This run uses the IHP SG13G2 PDK with a modified .lib file. The gates' delay, capacitance and power values were changed, so the results differ from those of the original IHP SG13G2. The other PDK files (.lef, .gds, wire RC) are unchanged.

[src/rtl/ucr_hash_core.sv]
`default_nettype none
// ============================================================================
// Module      : ucr_hash_core
// Description : Sequential 24-bit micro-UCR hash engine; one 128-bit block in
//               flight, 16 expansion cycles, 32 rounds, result pulse on ready.
// Revision    : 1.0 - initial release
// ============================================================================
module ucr_hash_core #(
    parameter int         ROUNDS = 32,
    parameter logic [7:0] K_LO   = 8'h99,
    parameter logic [7:0] K_HI   = 8'hA1
) (
    input  logic         clk,
    input  logic         reset,
    input  logic         hash_init,
    input  logic         valid,
    input  logic [127:0] block_in,
    output logic [23:0]  hash,
    output logic         hash_ready,
    output logic         busy
);

    localparam logic [4:0] c_ST_IDLE   = 5'b00001;
    localparam logic [4:0] c_ST_EXPAND = 5'b00010;
    localparam logic [4:0] c_ST_ROUND  = 5'b00100;
    localparam logic [4:0] c_ST_FINAL  = 5'b01000;
    localparam logic [4:0] c_ST_DONE   = 5'b10000;

    localparam logic [4:0] c_LAST_IDX  = 5'(ROUNDS - 1);
    localparam logic [4:0] c_K_SWITCH  = 5'd16;
    localparam logic [4:0] c_EXP_START = 5'd16;

    logic [4:0]  r_state;
    logic [4:0]  r_cnt;
    logic [7:0]  r_w [0:31];
    logic [7:0]  r_a;
    logic [7:0]  r_b;
    logic [7:0]  r_c;
    logic [23:0] r_hash;
    logic        r_hash_ready;
    logic        r_busy;

    logic [4:0]  w_im3;
    logic [4:0]  w_im9;
    logic [4:0]  w_im14;
    logic [7:0]  w_exp_word;
    logic [7:0]  w_x;
    logic [7:0]  w_k;
    logic [7:0]  w_c_next;

    // Message-schedule taps wrap naturally in 5 bits; only indices 16..31 are used.
    assign w_im3      = r_cnt - 5'd3;
    assign w_im9      = r_cnt - 5'd9;
    assign w_im14     = r_cnt - 5'd14;
    assign w_exp_word = r_w[w_im3] | (r_w[w_im9] ^ r_w[w_im14]);

    assign w_x        = (r_cnt <= c_K_SWITCH) ? (r_a ^ r_b) : (r_a ^ r_c);
    assign w_k        = (r_cnt <= c_K_SWITCH) ? K_LO : K_HI;
    assign w_c_next   = w_x + w_k + r_w[r_cnt];

    always_ff @(posedge clk or negedge reset) begin
        if (!reset) begin
            r_state      <= c_ST_IDLE;
            r_cnt        <= '0;
            r_a          <= '0;
            r_b          <= '0;
            r_c          <= '0;
            r_hash       <= '0;
            r_hash_ready <= 1'b0;
            r_busy       <= 1'b0;
            for (int j = 0; j < 32; j++) begin
                r_w[j] <= '0;
            end
        end else begin
            r_hash_ready <= 1'b0;
            case (r_state)
                c_ST_IDLE: begin
                    if (hash_init && valid) begin
                        for (int j = 0; j < 16; j++) begin
                            r_w[j] <= block_in[8*j +: 8];
                        end
                        r_cnt   <= c_EXP_START;
                        r_busy  <= 1'b1;
                        r_state <= c_ST_EXPAND;
                    end
                end
                c_ST_EXPAND: begin
                    r_w[r_cnt] <= w_exp_word;
                    r_cnt      <= r_cnt + 5'd1;
                    if (r_cnt == 5'd31) begin
                        r_a     <= 8'h01;
                        r_b     <= 8'h89;
                        r_c     <= 8'hFE;
                        r_state <= c_ST_ROUND;
                    end
                end
                c_ST_ROUND: begin
                    r_a   <= r_b ^ r_c;
                    r_b   <= {r_c[3:0], 4'h0};
                    r_c   <= w_c_next;
                    r_cnt <= r_cnt + 5'd1;
                    if (r_cnt == c_LAST_IDX) begin
                        r_state <= c_ST_FINAL;
                    end
                end
                c_ST_FINAL: begin
                    // Feed-forward of the initial chaining values.
                    r_a     <= r_a + 8'h01;
                    r_b     <= r_b + 8'h89;
                    r_c     <= r_c + 8'hFE;
                    r_state <= c_ST_DONE;
                end
                c_ST_DONE: begin
                    r_hash       <= {r_a, r_b, r_c};
                    r_hash_ready <= 1'b1;
                    r_busy       <= 1'b0;
                    r_state      <= c_ST_IDLE;
                end
                default: begin
                    r_busy       <= 1'b0;
                    r_hash_ready <= 1'b0;
                    r_state      <= c_ST_IDLE;
                end
            endcase
        end
    end

    assign hash       = r_hash;
    assign hash_ready = r_hash_ready;
    assign busy       = r_busy;

endmodule
`default_nettype wire

[config.mk]
export PLATFORM = ihp-sg13g2
export DESIGN_NAME = ucr_hash_core
export DESIGN_NICKNAME = d
export VERILOG_FILES = /design/src/rtl/ucr_hash_core.sv
export SDC_FILE = /design/constraint.sdc
export NUM_CORES = 1
export LEC_CHECK = 0
export ABC_AREA = 1
export BUFFER_PORTS_ARGS = -buffer_cell sg13g2_buf_1
export CAP_MARGIN = 20
export CORE_ASPECT_RATIO = 1.25
export CORE_UTILIZATION = 40
export CTS_CLUSTER_DIAMETER = 150
export DETAILED_ROUTE_END_ITERATION = 10
export HOLD_SLACK_MARGIN = 0.05
export LIB_FILES = /design/modified/sg13g2_stdcell_typ_1p20V_25C.lib
export PLACE_DENSITY_LB_ADDON = 0.15
export SLEW_MARGIN = 40
export SYNTH_ARGS = -nofsm -noshare
export SYNTH_HDL_FRONTEND = slang
export SYNTH_SLANG_ARGS = --single-unit
[constraint.sdc]
create_clock -name clk -period 2 [get_ports clk]
set_input_delay 0.3 -clock clk [delete_from_list [all_inputs] [get_ports clk]]
set_output_delay 0.3 -clock clk [all_outputs]
set_load 0.02 [all_outputs]
[ihp-sg13g2_excerpts/config.mk]
# Excerpt of ihp-sg13g2/config.mk
# The design's config.mk overrides what is set with ?=.
export DONT_USE_CELLS += \
sg13g2_lgcp_1 \
sg13g2_sighold \
sg13g2_slgcp_1 \
sg13g2_dfrbp_2
export IO_PLACER_V ?= Metal2
export IO_PLACER_H ?= Metal3
export CORE_MARGIN ?= 17.5
export PLACE_DENSITY ?= 0.65
export MIN_ROUTING_LAYER    ?= Metal2
export MAX_ROUTING_LAYER    ?= Metal5
[ihp-sg13g2_excerpts/tech.lef]
# Excerpt of ihp-sg13g2/lef/sg13g2_tech.lef
LAYER Metal1
  TYPE ROUTING ;
  DIRECTION HORIZONTAL ;
  PITCH 0.42 ;
  WIDTH 0.16 ;
END Metal1
LAYER Metal2
  TYPE ROUTING ;
  DIRECTION VERTICAL ;
  PITCH 0.48 ;
  WIDTH 0.20 ;
END Metal2
LAYER Metal3
  TYPE ROUTING ;
  DIRECTION HORIZONTAL ;
  PITCH 0.42 ;
  WIDTH 0.20 ;
END Metal3
LAYER Metal4
  TYPE ROUTING ;
  DIRECTION VERTICAL ;
  PITCH 0.48 ;
  WIDTH 0.20 ;
END Metal4
LAYER Metal5
  TYPE ROUTING ;
  DIRECTION HORIZONTAL ;
  PITCH 0.42 ;
  WIDTH 0.20 ;
END Metal5
# Excerpt of ihp-sg13g2/lef/sg13g2_stdcell.lef
SITE CoreSite
  CLASS CORE ;
  SIZE 0.48 BY 3.78 ;
END CoreSite
[ihp-sg13g2_excerpts/setRC.tcl]
# Excerpt of ihp-sg13g2/setRC.tcl
# kohm/um and pF/um, for estimates until the routed wires are extracted.
set_layer_rc -layer Metal2 -resistance 2.53519E-03 -capacitance 1.69121E-04
set_layer_rc -layer Metal3 -resistance 1.54329E-03 -capacitance 1.82832E-04
set_layer_rc -layer Metal4 -resistance 6.31424E-04 -capacitance 1.66454E-04
set_layer_rc -layer Metal5 -resistance 6.84051E-04 -capacitance 8.57431E-05
set_wire_rc -signal -resistance 2.07259E-03 -capacitance 1.73072E-04
set_wire_rc -clock -resistance 2.48603E-03 -capacitance 1.44812E-04
[ihp-sg13g2_excerpts/modified/cells.lib]
/* modified .lib: these are not the original PDK's values */
/* Excerpt of the modified library that the flow read. It holds, for a selection of cell families,
   the type with the most instances after synthesis (run 1). It also covers part of the worst setup
   path after layout (run 1). Delay tables are given for some arcs of that path, cut to the rows and
   columns near its slews and loads. Where several tables fit an arc's edges, the slowest sets its
   delay; tables that set no delay on this path are left out. Further tables are examples, with
   their first few index points only. Everything else is left out. */
/* /design/modified/sg13g2_stdcell_typ_1p20V_25C.lib (modified) */
library (sg13g2_stdcell_typ_1p20V_25C) {
  delay_model : table_lookup;
  capacitive_load_unit (1,pf);
  leakage_power_unit : "1pW";
  time_unit : "1ns";
  voltage_unit : "1V";
  input_threshold_pct_fall : 50;
  input_threshold_pct_rise : 50;
  nom_voltage : 1.2;
  output_threshold_pct_fall : 50;
  output_threshold_pct_rise : 50;
  slew_lower_threshold_pct_fall : 20;
  slew_lower_threshold_pct_rise : 20;
  slew_upper_threshold_pct_fall : 80;
  slew_upper_threshold_pct_rise : 80;
  power_lut_template (POWER_7x7ds1) {
    variable_1 : input_transition_time;
    variable_2 : total_output_net_capacitance;
  }
  lu_table_template (TIMING_DELAY_7x7ds1) {
    variable_1 : input_net_transition;
    variable_2 : total_output_net_capacitance;
  }
  power_lut_template (passive_POWER_7x1ds1) {
    variable_1 : input_transition_time;
  }
  cell (sg13g2_a21oi_1) {
    area : 9.072;
    cell_leakage_power : 106.464;
    pin (Y) {
      direction : "output";
      function : "!((A1*A2)+B1)";
      timing () {
        related_pin : "B1";
        timing_sense : negative_unate;
        timing_type : combinational;
        when : "(A1 * !A2)";
        cell_rise (TIMING_DELAY_7x7ds1) {
          index_1 ("0.0186, 0.0966");
          index_2 ("0.001, 0.0234");
          values ( \
            "0.0354014, 0.142306", \
            "0.0571794, 0.170495" \
          );
        }
      }
    }
    pin (A1) {
      direction : "input";
      capacitance : 0.00319476;
      rise_capacitance : 0.00316508;
      fall_capacitance : 0.00322444;
    }
    pin (A2) {
      direction : "input";
      capacitance : 0.00323246;
      rise_capacitance : 0.00328157;
      fall_capacitance : 0.00318335;
    }
    pin (B1) {
      direction : "input";
      capacitance : 0.00305099;
      rise_capacitance : 0.00312573;
      fall_capacitance : 0.00297626;
    }
  }
  cell (sg13g2_and3_1) {
    area : 12.7008;
    cell_leakage_power : 253.725;
    pin (X) {
      direction : "output";
      function : "(A*B*C)";
      timing () {
        related_pin : "A";
        timing_sense : positive_unate;
        timing_type : combinational;
        cell_rise (TIMING_DELAY_7x7ds1) {
          index_1 ("0.0186, 0.0966, 0.174");
          index_2 ("0.001, 0.0234, 0.039");
          values ( \
            "0.0593343, 0.109235, 0.138251", \
            "0.080322, 0.13056, 0.159766", \
            "0.0956003, 0.146851, 0.176071" \
          );
        }
      }
    }
    pin (A) {
      direction : "input";
      capacitance : 0.00213;
      rise_capacitance : 0.00212402;
      fall_capacitance : 0.00213598;
    }
    pin (B) {
      direction : "input";
      capacitance : 0.0021121;
      rise_capacitance : 0.00214749;
      fall_capacitance : 0.00207672;
    }
    pin (C) {
      direction : "input";
      capacitance : 0.00211888;
      rise_capacitance : 0.00216435;
      fall_capacitance : 0.00207341;
    }
  }
  cell (sg13g2_buf_1) {
    area : 7.2576;
    cell_leakage_power : 155.547;
    pin (X) {
      direction : "output";
      function : "A";
    }
    pin (A) {
      direction : "input";
      capacitance : 0.00199178;
      rise_capacitance : 0.0020176;
      fall_capacitance : 0.00196596;
    }
  }
  cell (sg13g2_buf_8) {
    area : 23.5872;
    pin (X) {
      direction : "output";
      function : "A";
      timing () {
        related_pin : "A";
        timing_sense : positive_unate;
        timing_type : combinational;
        cell_rise (TIMING_DELAY_7x7ds1) {
          index_1 ("0.0186, 0.0966");
          index_2 ("0.001, 0.1872");
          values ( \
            "0.039668, 0.0913848", \
            "0.0665117, 0.119063" \
          );
        }
      }
    }
    pin (A) {
      direction : "input";
      capacitance : 0.00753789;
      rise_capacitance : 0.00766379;
      fall_capacitance : 0.00741199;
    }
  }
  cell (sg13g2_dfrbpq_1) {
    area : 48.9888;
    cell_leakage_power : 781.089;
    pin (Q) {
      direction : "output";
      function : "IQ";
      timing () {
        related_pin : "CLK";
        timing_sense : non_unate;
        timing_type : rising_edge;
        cell_rise (TIMING_DELAY_7x7ds1) {
          index_1 ("0.0186, 0.0966");
          index_2 ("0.001, 0.0234");
          values ( \
            "0.146933, 0.208263", \
            "0.18225, 0.24412" \
          );
        }
      }
    }
    pin (CLK) {
      direction : "input";
      capacitance : 0.00274198;
      rise_capacitance : 0.00293966;
      fall_capacitance : 0.00251136;
      internal_power () {
        rise_power (passive_POWER_7x1ds1) {
          index_1 ("0.0186, 0.0966, 0.174");
          values ( \
            "0.00938978, 0.00906142, 0.00908386" \
          );
        }
      }
    }
    pin (D) {
      direction : "input";
      capacitance : 0.00140542;
      rise_capacitance : 0.00139543;
      fall_capacitance : 0.00141542;
    }
    pin (RESET_B) {
      direction : "input";
      capacitance : 0.00503579;
      rise_capacitance : 0.00504562;
      fall_capacitance : 0.0050276;
    }
    ff (IQ,IQN) {
      clear : "RESET_B'";
      clocked_on : "CLK";
      next_state : "D";
    }
  }
  cell (sg13g2_inv_1) {
    area : 5.4432;
    cell_leakage_power : 92.6147;
    pin (Y) {
      direction : "output";
      function : "!(A)";
      timing () {
        related_pin : "A";
        timing_sense : negative_unate;
        timing_type : combinational;
        cell_rise (TIMING_DELAY_7x7ds1) {
          index_1 ("0.0186, 0.0966");
          index_2 ("0.001, 0.0234");
          values ( \
            "0.0100767, 0.0415995", \
            "0.0195184, 0.0624157" \
          );
        }
      }
    }
    pin (A) {
      direction : "input";
      capacitance : 0.00217926;
      rise_capacitance : 0.00221859;
      fall_capacitance : 0.00213994;
    }
  }
  cell (sg13g2_mux2_1) {
    area : 18.144;
    cell_leakage_power : 305.46;
    pin (X) {
      direction : "output";
      function : "(!S*A0)+(S*A1)";
      timing () {
        related_pin : "A0";
        timing_sense : positive_unate;
        timing_type : combinational;
        cell_rise (TIMING_DELAY_7x7ds1) {
          index_1 ("0.0186, 0.0966, 0.174");
          index_2 ("0.001, 0.0234, 0.039");
          values ( \
            "0.0637652, 0.120764, 0.156591", \
            "0.0924288, 0.149696, 0.185601", \
            "0.111934, 0.169922, 0.205943" \
          );
        }
      }
    }
    pin (A0) {
      direction : "input";
      capacitance : 0.00236347;
      rise_capacitance : 0.00239956;
      fall_capacitance : 0.00232737;
    }
    pin (A1) {
      direction : "input";
      capacitance : 0.00245192;
      rise_capacitance : 0.00248787;
      fall_capacitance : 0.00241597;
    }
    pin (S) {
      direction : "input";
      capacitance : 0.00429276;
      rise_capacitance : 0.0043321;
      fall_capacitance : 0.00425343;
    }
  }
  cell (sg13g2_nand2_1) {
    area : 7.2576;
    cell_leakage_power : 127.556;
    pin (Y) {
      direction : "output";
      function : "!(A*B)";
      internal_power () {
        related_pin : "B";
        rise_power (POWER_7x7ds1) {
          index_1 ("0.0186, 0.0966, 0.174");
          index_2 ("0.001, 0.0234, 0.039");
          values ( \
            "0.00174552, 0.00187754, 0.00185545", \
            "0.00160901, 0.00175573, 0.00176038", \
            "0.00171311, 0.00170054, 0.00173375" \
          );
        }
      }
    }
    pin (A) {
      direction : "input";
      capacitance : 0.00236646;
      rise_capacitance : 0.00240066;
      fall_capacitance : 0.00233226;
    }
    pin (B) {
      direction : "input";
      capacitance : 0.00244206;
      rise_capacitance : 0.00253874;
      fall_capacitance : 0.00234536;
    }
  }
  cell (sg13g2_nand2b_1) {
    area : 9.072;
    pin (Y) {
      direction : "output";
      function : "!(!A_N*B)";
      timing () {
        related_pin : "A_N";
        timing_sense : positive_unate;
        timing_type : combinational;
        cell_rise (TIMING_DELAY_7x7ds1) {
          index_1 ("0.0186, 0.0966");
          index_2 ("0.001, 0.0234");
          values ( \
            "0.0369838, 0.0834697", \
            "0.0606632, 0.107554" \
          );
        }
      }
    }
    pin (A_N) {
      direction : "input";
      capacitance : 0.00183859;
      rise_capacitance : 0.00186312;
      fall_capacitance : 0.00181405;
    }
    pin (B) {
      direction : "input";
      capacitance : 0.0024808;
      rise_capacitance : 0.00257784;
      fall_capacitance : 0.00238377;
    }
  }
  cell (sg13g2_nor2_1) {
    area : 7.2576;
    cell_leakage_power : 159.213;
    pin (Y) {
      direction : "output";
      function : "!(A+B)";
    }
    pin (A) {
      direction : "input";
      capacitance : 0.00319271;
      rise_capacitance : 0.00316279;
      fall_capacitance : 0.00322264;
    }
    pin (B) {
      direction : "input";
      capacitance : 0.00306501;
      rise_capacitance : 0.00314241;
      fall_capacitance : 0.00298761;
    }
  }
  cell (sg13g2_nor3_1) {
    area : 9.072;
    pin (Y) {
      direction : "output";
      function : "!(A+B+C)";
      timing () {
        related_pin : "C";
        timing_sense : negative_unate;
        timing_type : combinational;
        cell_fall (TIMING_DELAY_7x7ds1) {
          index_1 ("0.0966, 0.174, 0.3294");
          index_2 ("0.001, 0.0234");
          values ( \
            "0.0289283, 0.0728602", \
            "0.0364843, 0.0938101", \
            "0.045871, 0.124989" \
          );
        }
      }
    }
    pin (A) {
      direction : "input";
      capacitance : 0.00316153;
      rise_capacitance : 0.00311864;
      fall_capacitance : 0.00320441;
    }
    pin (B) {
      direction : "input";
      capacitance : 0.00317337;
      rise_capacitance : 0.00316328;
      fall_capacitance : 0.00318347;
    }
    pin (C) {
      direction : "input";
      capacitance : 0.0030437;
      rise_capacitance : 0.00312499;
      fall_capacitance : 0.00296241;
    }
  }
  cell (sg13g2_o21ai_1) {
    area : 9.072;
    cell_leakage_power : 121.574;
    pin (Y) {
      direction : "output";
      function : "!((A1+A2)*B1)";
      timing () {
        related_pin : "A2";
        timing_sense : negative_unate;
        timing_type : combinational;
        cell_fall (TIMING_DELAY_7x7ds1) {
          index_1 ("0.174, 0.3294, 0.6408");
          index_2 ("0.001, 0.0234");
          values ( \
            "0.0376356, 0.098826", \
            "0.0451509, 0.122105", \
            "0.0529525, 0.157216" \
          );
        }
      }
      internal_power () {
        related_pin : "B1";
        rise_power (POWER_7x7ds1) {
          index_1 ("0.0186, 0.0966");
          index_2 ("0.001, 0.0234, 0.039");
          values ( \
            "0.00139817, 0.00182217, 0.00181587", \
            "0.00127155, 0.00162731, 0.00165948" \
          );
        }
      }
    }
    pin (A1) {
      direction : "input";
      capacitance : 0.00279839;
      rise_capacitance : 0.00287527;
      fall_capacitance : 0.0027215;
    }
    pin (A2) {
      direction : "input";
      capacitance : 0.0027727;
      rise_capacitance : 0.00292786;
      fall_capacitance : 0.00261754;
    }
    pin (B1) {
      direction : "input";
      capacitance : 0.00266399;
      rise_capacitance : 0.00273868;
      fall_capacitance : 0.0025893;
    }
  }
  cell (sg13g2_or2_1) {
    area : 9.072;
    cell_leakage_power : 187.279;
    pin (X) {
      direction : "output";
      function : "(A+B)";
      timing () {
        related_pin : "A";
        timing_sense : positive_unate;
        timing_type : combinational;
        cell_rise (TIMING_DELAY_7x7ds1) {
          index_1 ("0.0186, 0.0966");
          index_2 ("0.001, 0.0234, 0.039");
          values ( \
            "0.0360747, 0.0782982, 0.106095", \
            "0.0598595, 0.102418, 0.130249" \
          );
        }
      }
    }
    pin (A) {
      direction : "input";
      capacitance : 0.00180219;
      rise_capacitance : 0.00179529;
      fall_capacitance : 0.00180908;
    }
    pin (B) {
      direction : "input";
      capacitance : 0.0016769;
      rise_capacitance : 0.00171474;
      fall_capacitance : 0.00163905;
    }
  }
  cell (sg13g2_xnor2_1) {
    area : 14.5152;
    cell_leakage_power : 334.999;
    pin (Y) {
      direction : "output";
      function : "!(A^B)";
      timing () {
        related_pin : "B";
        timing_sense : non_unate;
        timing_type : combinational;
        cell_fall (TIMING_DELAY_7x7ds1) {
          index_1 ("0.0186, 0.0966");
          index_2 ("0.001, 0.0234, 0.039");
          values ( \
            "0.0212768, 0.069894, 0.10255", \
            "0.0344406, 0.0885192, 0.121611" \
          );
        }
      }
    }
    pin (A) {
      direction : "input";
      capacitance : 0.00545314;
      rise_capacitance : 0.00548533;
      fall_capacitance : 0.00542094;
    }
    pin (B) {
      direction : "input";
      capacitance : 0.00493566;
      rise_capacitance : 0.00495632;
      fall_capacitance : 0.004915;
    }
  }
}
(results with the modified .lib)
# Yosys cells after proc, flatten, opt, wreduce, memory -nomap -nowiden
# Cells that the tools add are included.
[totals]
mem_bits_rw = 0
latchBits = 0
inputBits = 132
rom_bits = 0
wordCells = 120
output_inout_bits = 26
n_memories = 0
ff_bits = 316
[classes]
n_reduce_logical = 12
n_shift = 0
muxes = 34
order_cmp = 6
n_bitwise = 10
add_sub_neg = 9
n_div = 0
multipliers = 0
n_eq_ne = 9
[ops]
columns = ["op", "n"]
rows = [
  ["$bwmux 256", 1],
  ["$pmux 128 s2", 1],
  ["$bmux 8 s5", 4],
  ["$mux 128", 1],
  ["$mux 8", 13],
  ["$pmux 8 s3", 3],
  ["$demux 8 s5", 1],
  ["$xor 8x8->8", 4],
  ["$ge 6x6->1 const B", 4],
  ["$not 5->6", 4],
  ["$mux 5", 4],
  ["$pmux 5 s4", 1],
  ["$add 8x8->8", 2],
  ["$add 8x8->8 const B", 2],
  ["$eq 5x5->1 const B", 2],
  ["$pmux 5 s2", 1],
  ["$sub 5x4->5 const B", 2],
  ["$add 8x1->8 const B", 1],
  ["$or 8x8->8", 1],
  ["$reduce_and 2->1", 4],
  ["$lt 6x1->1 const B", 1],
  ["$mux 6", 1],
  ["$ne 2x2->1 const B", 3],
  ["$add 5x1->5 const B", 1],
  ["15 further kinds", 18],
]

# Longest topological paths before layout
# Gate-level depths: netlist (run 1).
[depth]
depth_word = 9
ltp_mapped = 24
mapped_depth_nobuf = 22

# Worst setup path after synthesis (run 1)
# Ideal clock, no wire load.
[synth_timing]
path_type = "flip-flop to flip-flop"
startpoint = "reg r_cnt[0]"
endpoint = "reg r_c[7]"
setup_time_ns = 0.110
required_time_ns = 1.890
setup_slack_ns = 0.769
stages_incl_launch_ff = 20
arrival_ns = 1.121
synth_period_minus_slack_ns = 1.231
path_buffers = 8
cell_sequence = "dfrbpq_1 > buf_8 > buf_16 > buf_8 > buf_8 > buf_8 > buf_4 > buf_8 > buf_8 > nand2_1 > o21ai_1 > a221oi_1 > o21ai_1 > o21ai_1 > nor2b_1 > xnor2_1 > o21ai_1 > nand2_2 > nor2b_1 > o21ai_1"
[synth_via]
elab_chain_len = 6
elab_cells_between_ends = 13
classes_between = "add/sub (2); order compare (1); eq/ne (2); mux (6); bitwise (1); reduce/logical (1)"
[synth_lines]
columns = ["item", "line_no", "source"]
rows = [
  ["start, declared", "34", "logic [4:0] r_cnt;"],
  ["start signal, assigned", "82", "r_cnt <= c_EXP_START;"],
  ["start signal, assigned", "89", "r_cnt <= r_cnt + 5'd1;"],
  ["start signal, assigned", "101", "r_cnt <= r_cnt + 5'd1;"],
  ["branches (longest 6 deep; another with $add 8x8->8)", "n/a", ""],
  ["end signal, assigned", "100", "r_c <= w_c_next;"],
  ["end signal, assigned", "110", "r_c <= r_c + 8'hFE;"],
  ["end, declared", "38", "logic [7:0] r_c;"],
]
# Parallel ways; which one is timed is not known. The select of a mux whose other input is x is not followed.
# A chain may end at the register's enable or synchronous reset.

# Final worst setup path (run 1)
[layout_timing]
startpoint = "reg r_cnt[0]"
endpoint = "reg r_w[214] in the netlist's numbering"
[layout_via]
elab_chain_len = 9
elab_cells_between_ends = 25
classes_between = "add/sub (3); order compare (2); mux (13); bitwise (6); reduce/logical (1)"
[layout_lines]
columns = ["item", "line_no", "source"]
rows = [
  ["$sub 5x4->5, on equally long branches", "53, 54", ""],
  ["$not 5->6 (not written as such)", "55", "assign w_exp_word = r_w[w_im3] | (r_w[w_im9] ^ r_w[w_im14]);"],
  ["$bmux 8 s5", "55", ""],
  ["$mux 8 (not written as such) (2 in a row)", "55", ""],
  ["$xor 8x8->8", "55", ""],
  ["$or 8x8->8", "55", ""],
  ["$bwmux 256 *", "88", "r_w[r_cnt] <= w_exp_word;"],
  ["$pmux 128 s2 *", "76", "case (r_state)"],
  ["end signal, assigned by index", "80", "r_w[j] <= block_in[8*j +: 8];"],
  ["end signal, assigned by index", "88", ""],
  ["end, declared", "35", "logic [7:0] r_w [0:31];"],
]
# Mark *: on every way between the ends. The rest lies on a longest branch, timed or not. The select of a mux whose other input is x is not followed.

# Cells and area after synthesis (run 1), for the excerpt's cell types
[synth_cell_usage]
columns = ["lib_cell", "n", "total_area_um2"]
rows = [
  ["o21ai_1", 833, 7557.0],
  ["nand2_1", 710, 5152.9],
  ["dfrbpq_1", 316, 15480.5],
  ["inv_1", 307, 1671.1],
  ["nor2_1", 207, 1502.3],
  ["a21oi_1", 179, 1623.9],
  ["buf_1", 115, 834.6],
  ["mux2_1", 55, 997.9],
  ["buf_8", 46, 1085.0],
  ["nand2b_1", 43, 390.1],
  ["xnor2_1", 36, 522.5],
  ["nor3_1", 33, 299.4],
  ["and3_1", 3, 38.1],
  ["or2_1", 1, 9.1],
  ["types not in the excerpt (16)", 362, 4176.2],
  ["all cells", 3246, 41340.5],
]

# Worst setup path after layout (run 1), arc by arc
# With extracted wires. A load is pins plus wire; the timer also models wire resistance, so a delay can differ from the table's value at that load.
[layout_path_start]
path_type = "flip-flop to flip-flop"
launch_clock_arrival_ns = 0.1887
[layout_arcs]
columns = ["lib_cell", "arc", "edges", "input_wire_delay_ns", "input_transition_ns", "output_load_pF", "cell_delay_ns"]
rows = [
  ["dfrbpq_1", "CLK -> Q", "rise -> rise", 0.0000, 0.0187, 0.0096, 0.1705],
  ["buf_2", "A -> X", "rise -> rise", 0.0000, 0.0456, 0.0452, 0.0966],
  ["buf_8", "A -> X", "rise -> rise", 0.0005, 0.0717, 0.0351, 0.0674],
  ["buf_1", "A -> X", "rise -> rise", 0.0007, 0.0228, 0.0286, 0.0933],
  ["buf_1", "A -> X", "rise -> rise", 0.0002, 0.0867, 0.0196, 0.0949],
  ["buf_1", "A -> X", "rise -> rise", 0.0001, 0.0625, 0.0230, 0.0944],
  ["nor2_1", "A -> Y", "rise -> fall", 0.0002, 0.0713, 0.0053, 0.0338],
  ["a21oi_1", "B1 -> Y", "fall -> rise", 0.0000, 0.0221, 0.0094, 0.0764],
  ["nand2b_1", "A_N -> Y", "rise -> rise", 0.0001, 0.0818, 0.0032, 0.0608],
  ["nand3_1", "A -> Y", "rise -> fall", 0.0000, 0.0285, 0.0064, 0.0572],
  ["a221oi_1", "C1 -> Y", "fall -> rise", 0.0001, 0.0574, 0.0223, 0.1882],
  ["nor3_1", "C -> Y", "rise -> fall", 0.0007, 0.2659, 0.0134, 0.0808],
  ["nor2_1", "B -> Y", "fall -> rise", 0.0003, 0.0588, 0.0059, 0.0472],
  ["xnor2_1", "B -> Y", "rise -> fall", 0.0000, 0.0432, 0.0038, 0.0317],
  ["nor2b_1", "A -> Y", "fall -> rise", 0.0000, 0.0228, 0.0248, 0.1081],
  ["buf_4", "A -> X", "rise -> rise", 0.0009, 0.1315, 0.1289, 0.1591],
  ["buf_1", "A -> X", "rise -> rise", 0.0037, 0.0998, 0.0814, 0.2194],
  ["o21ai_1", "A2 -> Y", "rise -> fall", 0.0034, 0.2376, 0.0054, 0.0541],
]
[layout_capture]
arrival_ns = 1.9336
required_time_ns = 2.0781
setup_slack_ns = 0.1444

(results with the modified .lib)
==> key figures, run 1 <==
Layout
  • Layout Cells excl Fill: 3601
  • Share of layout cells above drive strength 1: 3.19%
  • N_diodes: 0
  • Multi-input gate area: 20500 um^2
  • Fillers: 6502
  • Fin nets: 3734
  • Final core occ: 43.8%
  • Sequential cell area: 15500 um^2
  • Layout area overhead: 7.97%

Route
  • Final WL: 136 mm
  • Routed Antenna Nets: 0
  • Metal4 wire len: 18.4 mm
  • DRC viols: 0
  • Via density: 7.00
  • Pre-antenna DRT Iters: 5
  • Top Metal Used: Metal5
  • Via count: 25200
  • WL per Instance: 37.8 um
  • Drt initial violations: 2769
  • Metal3 wire len: 53.3 mm
  • Wire length on Metal2: 63.7 mm

Timing
  • Worst Skew: 0.0118 ns
  • Fin crit share: 92.8%
  • FMAX: 0.539 GHz
  • Final slew viol count: 0
  • Final hold slack: 0.229 ns
  • RSZ-0062 raised after global routing: false
  • Tmin final: 1.86 ns
  • Actual slew at the worst max-slew pin: 0.297 ns
  • # setup viols final: 0
  • Setup TNS: 0 ns
  • Rel. slew slack: 88.1%
  • Max-fanout violation count: 0
  • Final hold vios: 0

Setup path
  • Slowest cell on the critical path: buf_1
  • Worst Setup End Kind: register
  • CP Buf/Inv Count: 7
  • Most used cell, CP: buf_1
  • Cell Chain, Critical Path: buf_2 -> buf_8 -> buf_1 -> buf_1 -> buf_1 -> nor2_1 -> a21oi_1 -> nand2b_1 -> nand3_1 -> a221oi_1 -> nor3_1 -> nor2_1 -> xnor2_1 -> nor2b_1 -> buf_4 -> buf_1 -> o21ai_1
  • Crit path required time: 2.08 ns
  • Startpoint Class: register
  • Stages on worst setup path: 17
  • Critical Path Fanout Max: 8
  • R2R depth: 17
  • Critical Path AT: 1.93 ns
  • CP top delay family: buffers and inverters
  • Peak per-stage delay on the critical path: 0.22 ns
  • Setup CP Type: reg2reg

Floorplan
  • Top Ports: 158
  • Die Width: 323 um
  • Placement Rows: 94
  • DIE AREA: 127000 um^2
  • Initial core utilization: 40.5%
  • TAP cells: 0
  • Core region area: 102000 um^2
  • Die H: 394 um

Synth
  • Syn Nets: 3378
  • Main area contributors after synthesis: dfrbpq_1 37%, o21ai_1 18%, nand2_1 12%
  • Register area share after synthesis: 37.4%
  • Syn Area/Cell: 12.7 um^2
  • Number of synthesized register bits: 316
  • Most common cell in the synthesized netlist: o21ai_1
  • Commonest cells in the netlist: 833 x o21ai_1, 710 x nand2_1, 316 x dfrbpq_1
  • Post-synth top area share: 37.4%
  • Unique masters post-synth: 30
  • Top FF cell, synth: dfrbpq_1
  • Yosys Warn Count: 1
  • Post-synthesis cell count: 3246
  • Synthesized area: 41300 um^2
  • Synth area leader: dfrbpq_1

Global route
  • Total global routing track utilization: 13.7%
  • Largest net degree at the start of global routing: 9
  • Vias in the first global route: 23500
  • Gr ovfl total: 0
  • Initial antenna violation count: 0
  • First-pass GRT wire length: 192 mm

Clocking
  • Worst skew pair latency: 0.19 ns
  • Clock slew at reported path FFs: 0.02 ns
  • CTS Buf Count: 49
  • # H-tree levels: 3
  • Clock sink count: 316
  • Post_cts resized: 0
  • Clock root buffer: buf_16
  • CTS tree: done
  • # Post-CTS Setup Buffers: 0
  • Max clock buf depth: 3
  • # hold bufs at CTS: 0

Place
  • Placed insts: 3551
  • DP HPWL: 113 mm
  • Final GP Congestion: 0.636
  • Port bufs: 157

Status
  • Status: finished clean

Min path
  • Hold path depth: 2
  • Hold Crit Class: reg2reg

Run
  • Max-cap violations: 0
-- cell families (layout without fill, tap and decap cells) --
logic type	count (synthesis)	in the layout	synth area share, %
AOI/OAI and AO/OA	1126	1126	25.5
DFF	316	316	37.4
buffers and inverters	606	961	12.9
muxes	55	55	2.41
xor gates and xnor gates	44	44	1.54
and+or+nand+nor	1099	1099	20.2
-- stage by stage --
| stage | setup WS (ns) | area (um^2) |
|---|---|---|
| floorplan | 0.769 | 41300 |
| global placement | 0.193 | 42400 |
| detailed placement | 0.214 | 42400 |
| CTS | 0.208 | 44600 |
| global route | 0.0444 | 44600 |
| finish | 0.144 | 44600 |
-- worst register-to-register path, delay by kind of cell, from the launching register on --
kind | cells | stage delay, ns
buffers and inverters | 7 | 0.83
AND/OR/NAND/NOR | 6 | 0.39
AO/OA/AOI/OAI | 3 | 0.33
flip-flops | 1 | 0.17
XOR/XNOR | 1 | 0.03
-- routing by layer --
metal | vias to the layer above | track usage [%]
Metal1 | 11600 | -
Metal2 | 12000 | 34.0
Metal3 | 1517 | 19.0
Metal4 | 70 | 3.55
Metal5 | - | 0.109
-- final cells by class --
class / instances / area share (%)
inverters: 313 / 3.85
clock buffers: 49 / 4.98
clock inverters: 1 / 0.0244
flip-flops and latches: 316 / 34.7
multi-input cells: 2324 / 46.0
repair buffers: 598 / 10.4
-- state kept, by name, indices dropped and copies added, names as in the netlist --
name,count
r_cnt,5
hash_ready,1
busy,1
hash,24
r_b,8
r_w,256
r_c,8
r_a,8
r_state,5
-- worst paths after layout --
check	from	endpoint	slack, ns
max	r_cnt[0]$_DFFE_PN0P_	r_w[214]$_DFFE_PN0P_	0.14
min	hash[21]$_DFFE_PN0P_	hash[21]$_DFFE_PN0P_	0.23
max reg2reg	r_cnt[0]$_DFFE_PN0P_	r_w[214]$_DFFE_PN0P_	0.14
min reg2reg	hash[21]$_DFFE_PN0P_	hash[21]$_DFFE_PN0P_	0.23
max in group asynchronous	reset	r_w[176]$_DFFE_PN0P_	1.04
min in group asynchronous	reset	r_w[221]$_DFFE_PN0P_	0.51
-- placed cells by master, fill, tap and decap left out --
cell type,instances
xnor2_1,36
nand2b_1,43
nand4_1,4
buf_4,10
buf_8,12
or2_1,1
a21o_1,25
xor2_1,8
nand2_2,5
inv_2,5
a21oi_1,179
nand3b_1,2
and3_1,3
dfrbpq_1,316
buf_1,545
nand2_1,710
nor4_1,1
nand3_1,48
a22oi_1,63
nor2_2,1
inv_1,307
o21ai_1,833
nor3_1,33
nor2_1,207
mux2_1,55
nor2b_1,41
a221oi_1,26
buf_16,49
buf_2,31
inv_4,2
Power of run 1 is left out: the tool's default activity adds up to more than one toggle a clock period on the data nets, which glitch-free logic cannot reach.
==> run 2: changes to the inputs <==
--- a/config.mk
+++ b/config.mk
@@ -5,7 +5,7 @@
 export SDC_FILE = /design/constraint.sdc
 export NUM_CORES = 1
 export LEC_CHECK = 0
-export ABC_AREA = 1
+export ABC_AREA = 0
 export BUFFER_PORTS_ARGS = -buffer_cell sg13g2_buf_1
 export CAP_MARGIN = 20
 export CORE_ASPECT_RATIO = 1.25
==> constraint.sdc (replaced) <==
create_clock -name clk -period 2.36 [get_ports clk]
set_input_delay 0.354 -clock clk [delete_from_list [all_inputs] [get_ports clk]]
set_output_delay 0.354 -clock clk [all_outputs]
set_load 0.02 [all_outputs]
(results with the modified .lib)
==> key figures, run 2 <==
Timing
  • Fin crit share: 94.0% (+1.2 points)
  • Rel. slew slack: 83.8% (-4.4 points)
  • FMAX: 0.451 GHz (-16%)
  • Worst Skew: 0.0121 ns (+0.000300 ns)
  • Final slew viol count: 0 (unchanged)
  • RSZ-0062 raised after global routing: false
  • Setup TNS: 0 ns (unchanged)
  • Tmin final: 2.22 ns (+0.362 ns)
  • Max-fanout violation count: 0 (unchanged)
  • # setup viols final: 0 (unchanged)
  • Actual slew at the worst max-slew pin: 0.407 ns (+0.110 ns)
  • Final hold vios: 0 (unchanged)

Setup path
  • Startpoint Class: register
  • Critical Path Fanout Max: 8 (unchanged)
  • Critical Path AT: 2.29 ns (+0.36 ns)
  • Crit path required time: 2.43 ns (+0.35 ns)
  • Setup CP Type: reg2reg
  • Slowest cell on the critical path: dfrbpq_1
  • CP Buf/Inv Count: 3 (-4)
  • Most used cell, CP: a221oi_1
  • Peak per-stage delay on the critical path: 0.34 ns (+0.12 ns)
  • Worst Setup End Kind: register
  • Cell Chain, Critical Path: buf_2 -> buf_2 -> buf_1 -> mux4_1 -> nand2_1 -> nand3_1 -> nand4_1 -> or2_1 -> a221oi_1 -> a221oi_1 -> a221oi_1 -> o21ai_1 -> nor4_2
  • CP top delay family: simple AND/OR/NAND/NOR gates

Layout
  • Commonest non-fill, non-tap cells in the layout: 462 x buf_1, 316 x dfrbpq_1, 301 x nand2_1
  • Share of layout cells above drive strength 1: 4.26% (+1.1 points)
  • Fin nets: 2693 (-28%)
  • Sequential cell area: 15500 um^2 (unchanged)
  • Fillers: 6565 (+0.97%)
  • Max FFs per register: 256 (unchanged)
  • Most flops, register: r_w
  • Layout area overhead: 2.84%
  • Multi-input gate area: 23300 um^2 (+13%)
  • N_diodes: 0 (unchanged)
  • Most common cell after layout, fill and taps aside: buf_1

Global route
  • Vias in the first global route: 20200 (-14%)
  • Gr ovfl total: 0 (unchanged)
  • Largest net degree at the start of global routing: 9 (unchanged)
  • First-pass GRT wire length: 170 mm (-11%)
  • Total global routing track utilization: 11.3% (-2.4 points)
  • Initial antenna violation count: 0 (unchanged)

Floorplan
  • Initial core utilization: 40.4% (-0.12 points)
  • Top Ports: 158 (unchanged)
  • Die Width: 331 um (+2.6%)
  • TAP cells: 0 (unchanged)
  • DIE AREA: 134000 um^2 (+5.2%)
  • Core region area: 108000 um^2 (+6.1%)
  • Placement Rows: 97 (+3.2%)
  • Die H: 405 um (+2.6%)

Synth
  • Register area share after synthesis: 35.4% (-2.1 points)
  • Most common cell in the synthesized netlist: buf_1
  • Number of synthesized register bits: 316 (unchanged)
  • Yosys Warn Count: 1 (unchanged)
  • Unique masters post-synth: 37 (+23%)
  • Post-synthesis cell count: 2516 (-22%)
  • Top FF cell, synth: dfrbpq_1
  • Synth area leader: dfrbpq_1
  • Commonest cells in the netlist: 361 x buf_1, 316 x dfrbpq_1, 301 x nand2_1
  • Syn Nets: 2648 (-22%)
  • Synthesized area: 43700 um^2 (+5.8%)
  • Post-synth top area share: 35.4% (-2.1 points)
  • Main area contributors after synthesis: dfrbpq_1 35%, mux4_1 16%, mux2_1 12%
  • Syn Area/Cell: 17.4 um^2 (+37%)

Route
  • Via density: 7.81 (+12%)
  • Final WL: 119 mm (-13%)
  • Routed Antenna Nets: 0 (unchanged)
  • Wire length on Metal2: 60.6 mm (-4.7%)
  • Pre-antenna DRT Iters: 5 (unchanged)
  • DRC viols: 0 (unchanged)
  • Via count: 20000 (-21%)
  • Metal3 wire len: 49.4 mm (-7.2%)
  • Metal4 wire len: 8.80 mm (-52%)
  • Drt initial violations: 1772 (-36%)
  • WL per Instance: 46.4 um (+23%)

Clocking
  • Clock sink count: 316 (unchanged)
  • CTS tree: done
  • CTS Buf Count: 49 (unchanged)
  • # H-tree levels: 3 (unchanged)
  • Post_cts resized: 0 (unchanged)
  • Max clock buf depth: 3 (unchanged)
  • Clock slew at reported path FFs: 0.02 ns (about the same)
  • # Post-CTS Setup Buffers: 0 (unchanged)
  • # hold bufs at CTS: 0 (unchanged)
  • Worst skew pair latency: 0.19 ns (about the same)
  • Clock root buffer: buf_16

Run
  • Max-cap violations: 0 (unchanged)

Place
  • DP HPWL: 95.9 mm (-15%)
  • Port bufs: 157 (unchanged)
  • Final GP Congestion: 0.544 (-14%)

Pwr
  • Tot Pwr: 16.4 mW
  • P per Cell Area: 365 nW/um^2
  • Static Leak: 4200 nW
  • Peak supply drop: 5290 uV

Min path
  • Hold Crit Class: reg2reg

Status
  • Status: finished clean
-- run 2: changes by cell type in the layout (fill, tap and decap cells not counted), moves of 119 or more --
| cell | before | now |
|---|---|---|
| a221oi_1 | 26 | 145 |
| mux2_1 | 55 | 280 |
| o21ai_1 | 833 | 185 |
| inv_1 | 307 | 19 |
| mux4_1 | 0 | 184 |
| nand2_1 | 710 | 301 |
-- run 2: worst min-delay path: stages, from the launching register on --
cell      delay (ns)
dfrbpq_1        0.16
nand2_1         0.02
o21ai_1         0.02
-- run 2: path summary, 6_finish.rpt --
| kind | depth (start not counted) | slack [ns] | end | start |
|---|---|---|---|---|
| worst max-delay path | 13 | 0.14 | r_c[7]$_DFFE_PN0P_ | r_cnt[2]$_DFFE_PN0P_ |
| worst min-delay path | 2 | 0.23 | hash[12]$_DFFE_PN0P_ | hash[12]$_DFFE_PN0P_ |
| max in group asynchronous | 5 | 1.24 | r_w[0]$_DFFE_PN0P_ | reset |
| worst max register to register | 13 | 0.14 | r_c[7]$_DFFE_PN0P_ | r_cnt[2]$_DFFE_PN0P_ |
| worst min register to register | 2 | 0.23 | hash[12]$_DFFE_PN0P_ | hash[12]$_DFFE_PN0P_ |
| min in group asynchronous | 1 | 0.50 | r_w[230]$_DFFE_PN0P_ | reset |
-- run 2: layout make-up --
class / instances / area share, %
clock inverter: 1 / 0.0242
clock buffer: 49 / 4.94
sequential: 316 / 34.4
multi-input combinational: 1666 / 51.8
timing repair buffer: 509 / 8.62
inverter: 19 / 0.230
-- run 2: through the flow --
step / utilization, % / hold WS [ns] / cells / setup WS [ns] / area (um^2)
floorplan: - / 0.222 / 2516 / 0.952 / 43700
finish: 41.6 / 0.228 / 2560 / 0.142 / 45000
CTS: 41.6 / 0.212 / 2560 / 0.172 / 45000
global placement: 39.5 / 0.221 / 2510 / 0.160 / 42800
detailed placement: 39.5 / 0.225 / 2510 / 0.166 / 42800
global route: 41.6 / 0.219 / 2560 / 0.0281 / 45000
-- run 2: report_power, final --
part / total, mW / internal [mW] / switching, mW
clock network: 3.74 / 2.15 / 1.58
registers: 7.53 / 6.84 / 0.693
logic: 5.14 / 2.03 / 3.11
total: 16.4 / 11.0 / 5.39
-- run 2: kinds of logic (layout without fill, tap and decap cells) --
family	Yosys count	in the layout	share of synthesized area, %
compound gates	440	440	11.1
flops	316	316	35.4
mux	464	464	27.6
buf+inv	534	578	11.4
xor+xnor	48	48	1.59
simple gates	714	714	12.9
-- run 2: routing by layer --
metal / GRT usage [%] / up-vias / share of wire, %
Metal1: - / 9392 / -
Metal2: 28.1 / 9842 / 51
Metal3: 16.9 / 768 / 42
Metal4: 1.39 / 3 / 7.4
Metal5: 0 / - / 0.0042
(Power assumes the default switching activity.)
==> run 3: changes to the inputs <==
==> constraint.sdc (replaced) <==
create_clock -name clk -period 1.9 [get_ports clk]
set_input_delay 0.285 -clock clk [delete_from_list [all_inputs] [get_ports clk]]
set_output_delay 0.285 -clock clk [all_outputs]
set_load 0.02 [all_outputs]
(results with the modified .lib)
==> key figures, run 3 (synthesis results as in run 2) <==
Global route
  • Initial antenna violation count: 1 (+1)
  • Largest net degree at the start of global routing: 9 (unchanged)
  • Gr ovfl total: 0 (unchanged)
  • First-pass GRT wire length: 175 mm (+2.9%)
  • Total global routing track utilization: 11.7% (+0.37 points)
  • Vias in the first global route: 20700 (+2.0%)

Timing
  • Rel. slew slack: 87.2% (+3.4 points)
  • Fin crit share: 95.0% (+1.0 points)
  • Worst Slack Setup Final: 0.0949 ns (-0.0475 ns)
  • Max-fanout violation count: 0 (unchanged)
  • Final hold vios: 0 (unchanged)
  • Actual slew at the worst max-slew pin: 0.321 ns (-0.0865 ns)
  • Tmin final: 1.81 ns (-0.413 ns)
  • FMAX: 0.554 GHz (+23%)
  • Worst Skew: 0.00866 ns (-0.00340 ns)
  • # setup viols final: 0 (unchanged)
  • Final hold slack: 0.226 ns (-0.00189 ns)
  • RSZ-0062 raised after global routing: false
  • Final slew viol count: 0 (unchanged)

Place
  • Pre-CTS setup slack: -0.00723 ns (-0.173 ns)
  • Placed insts: 2592 (+3.3%)
  • Port bufs: 157 (unchanged)
  • Final GP Congestion: 0.544 (about the same)
  • DP HPWL: 101 mm (+4.8%)

Setup path
  • Critical Path Fanout Max: 8 (unchanged)
  • Crit path required time: 1.97 ns (-0.46 ns)
  • Worst Setup End Kind: register
  • Startpoint Class: register
  • Setup CP Type: reg2reg
  • Critical Path AT: 1.87 ns (-0.42 ns)

Floorplan
  • Placement Rows: 97 (unchanged)
  • Top Ports: 158 (unchanged)
  • DIE AREA: 134000 um^2 (unchanged)
  • Die H: 405 um (unchanged)
  • Initial core utilization: 40.4% (unchanged)
  • Die Width: 331 um (unchanged)
  • Core region area: 108000 um^2 (unchanged)
  • TAP cells: 0 (unchanged)

Clocking
  • Worst skew pair latency: 0.19 ns (about the same)
  • Clock root buffer: buf_16
  • # hold bufs at CTS: 0 (unchanged)
  • Clock sink count: 316 (unchanged)
  • Clock slew at reported path FFs: 0.02 ns (about the same)
  • CTS Buf Count: 49 (unchanged)
  • # Post-CTS Setup Buffers: 0 (unchanged)
  • # H-tree levels: 3 (unchanged)
  • Max clock buf depth: 3 (unchanged)
  • CTS tree: done

Layout
  • Fin nets: 2775 (+3.0%)
  • Commonest non-fill, non-tap cells in the layout: 488 x buf_1, 316 x dfrbpq_1, 301 x nand2_1
  • Final core occ: 42.4% (+0.86 points)
  • Share of layout cells above drive strength 1: 6.43% (+2.2 points)
  • N_diodes: 0 (unchanged)
  • Most flops, register: r_w
  • Max FFs per register: 256 (unchanged)
  • Layout Cells excl Fill: 2642 (+3.2%)
  • Layout area overhead: 4.98%
  • Fillers: 6518 (-0.72%)
  • Most common cell after layout, fill and taps aside: buf_1
  • Multi-input gate area: 23300 um^2 (about the same)
  • Sequential cell area: 15500 um^2 (unchanged)

Pwr
  • Peak supply drop: 8570 uV (+62%)
  • P per Cell Area: 452 nW/um^2 (+24%)
  • Static Leak: 4180 nW (-0.60%)

Status
  • Status: finished clean

Route
  • Metal3 wire len: 51.6 mm (+4.5%)
  • Metal4 wire len: 9.95 mm (+13%)
  • Via density: 7.76 (-0.66%)
  • Wire length on Metal2: 60.9 mm (+0.39%)
  • Via count: 20500 (+2.5%)
  • Pre-antenna DRT Iters: 5 (unchanged)
  • DRC viols: 0 (unchanged)
  • Routed Antenna Nets: 0 (unchanged)
  • Drt initial violations: 1871 (+5.6%)
  • Final WL: 122 mm (+3.1%)
  • WL per Instance: 46.4 um (-0.12%)

Min path
  • Hold Crit Class: in2reg

Run
  • Max-cap violations: 0 (unchanged)
run 3: path summary, 6_finish.rpt:
kind	startpoint	to	slack (ns)	depth (start not counted)
setup / recovery	r_cnt[0]$_DFFE_PN0P_	r_w[25]$_DFFE_PN0P_	0.09	15
setup reg to reg	r_cnt[0]$_DFFE_PN0P_	r_w[25]$_DFFE_PN0P_	0.09	15
hold / removal	block_in[76]	r_w[180]$_DFFE_PN0P_	0.23	3
hold reg to reg	hash[12]$_DFFE_PN0P_	hash[12]$_DFFE_PN0P_	0.23	2
min in group asynchronous	reset	r_w[168]$_DFFE_PN0P_	0.56	2
max in group asynchronous	reset	r_w[67]$_DFFE_PN0P_	0.93	4
run 3: metal layers:
layer	vias to the layer above	part of all wire (%)	GRT usage (%)
Metal5	-	0.047	0
Metal1	9559	-	-
Metal2	10100	50	28.4
Metal4	14	8.1	1.82
Metal3	877	42	17.6
run 3: layout make-up:
cell class	count	area share (%)
clock inverter	1	0.0237
sequential	316	33.7
timing repair buffer	591	10.4
inverter	19	0.225
multi-input combinational	1666	50.8
clock buffer	49	4.84
run 3: what timing repair did:
item | 4_1_cts | 5_1_grt
setup endpoints to repair | 8 | 71
resized for setup | 2 | 10
gates cloned | 0 | 0
run 3: metrics by stage:
| step | power [mW] | TNS (ns) | cell area (um^2) |
|---|---|---|---|
| CTS | 20.7 | 0 | 45900 |
| finish | 20.8 | 0 | 45900 |
| floorplan | 13.7 | 0 | 43700 |
| global placement | 16.0 | 0 | 43700 |
| detailed placement | 16.0 | -0.00723 | 43700 |
| global route | 21.7 | 0 | 45900 |
run 3: critical path, cell delays in order (launching register included):
cell and delay, ns:
dfrbpq_1 0.20, buf_8 0.08, or2_1 0.08, o21ai_1 0.07, and2_1 0.09, buf_8 0.07
buf_1 0.10, mux2_1 0.14, mux4_1 0.22, mux2_1 0.13, mux2_1 0.10, xnor2_1 0.05
nor2_2 0.08, buf_2 0.08, buf_1 0.12, a21oi_1 0.07
run 3: power by group:
part / switching [mW] / total (mW) / internal [mW]
clock network: 1.97 / 4.65 / 2.67
logic: 4.06 / 6.84 / 2.78
registers: 0.793 / 9.28 / 8.49
total: 6.82 / 20.8 / 13.9
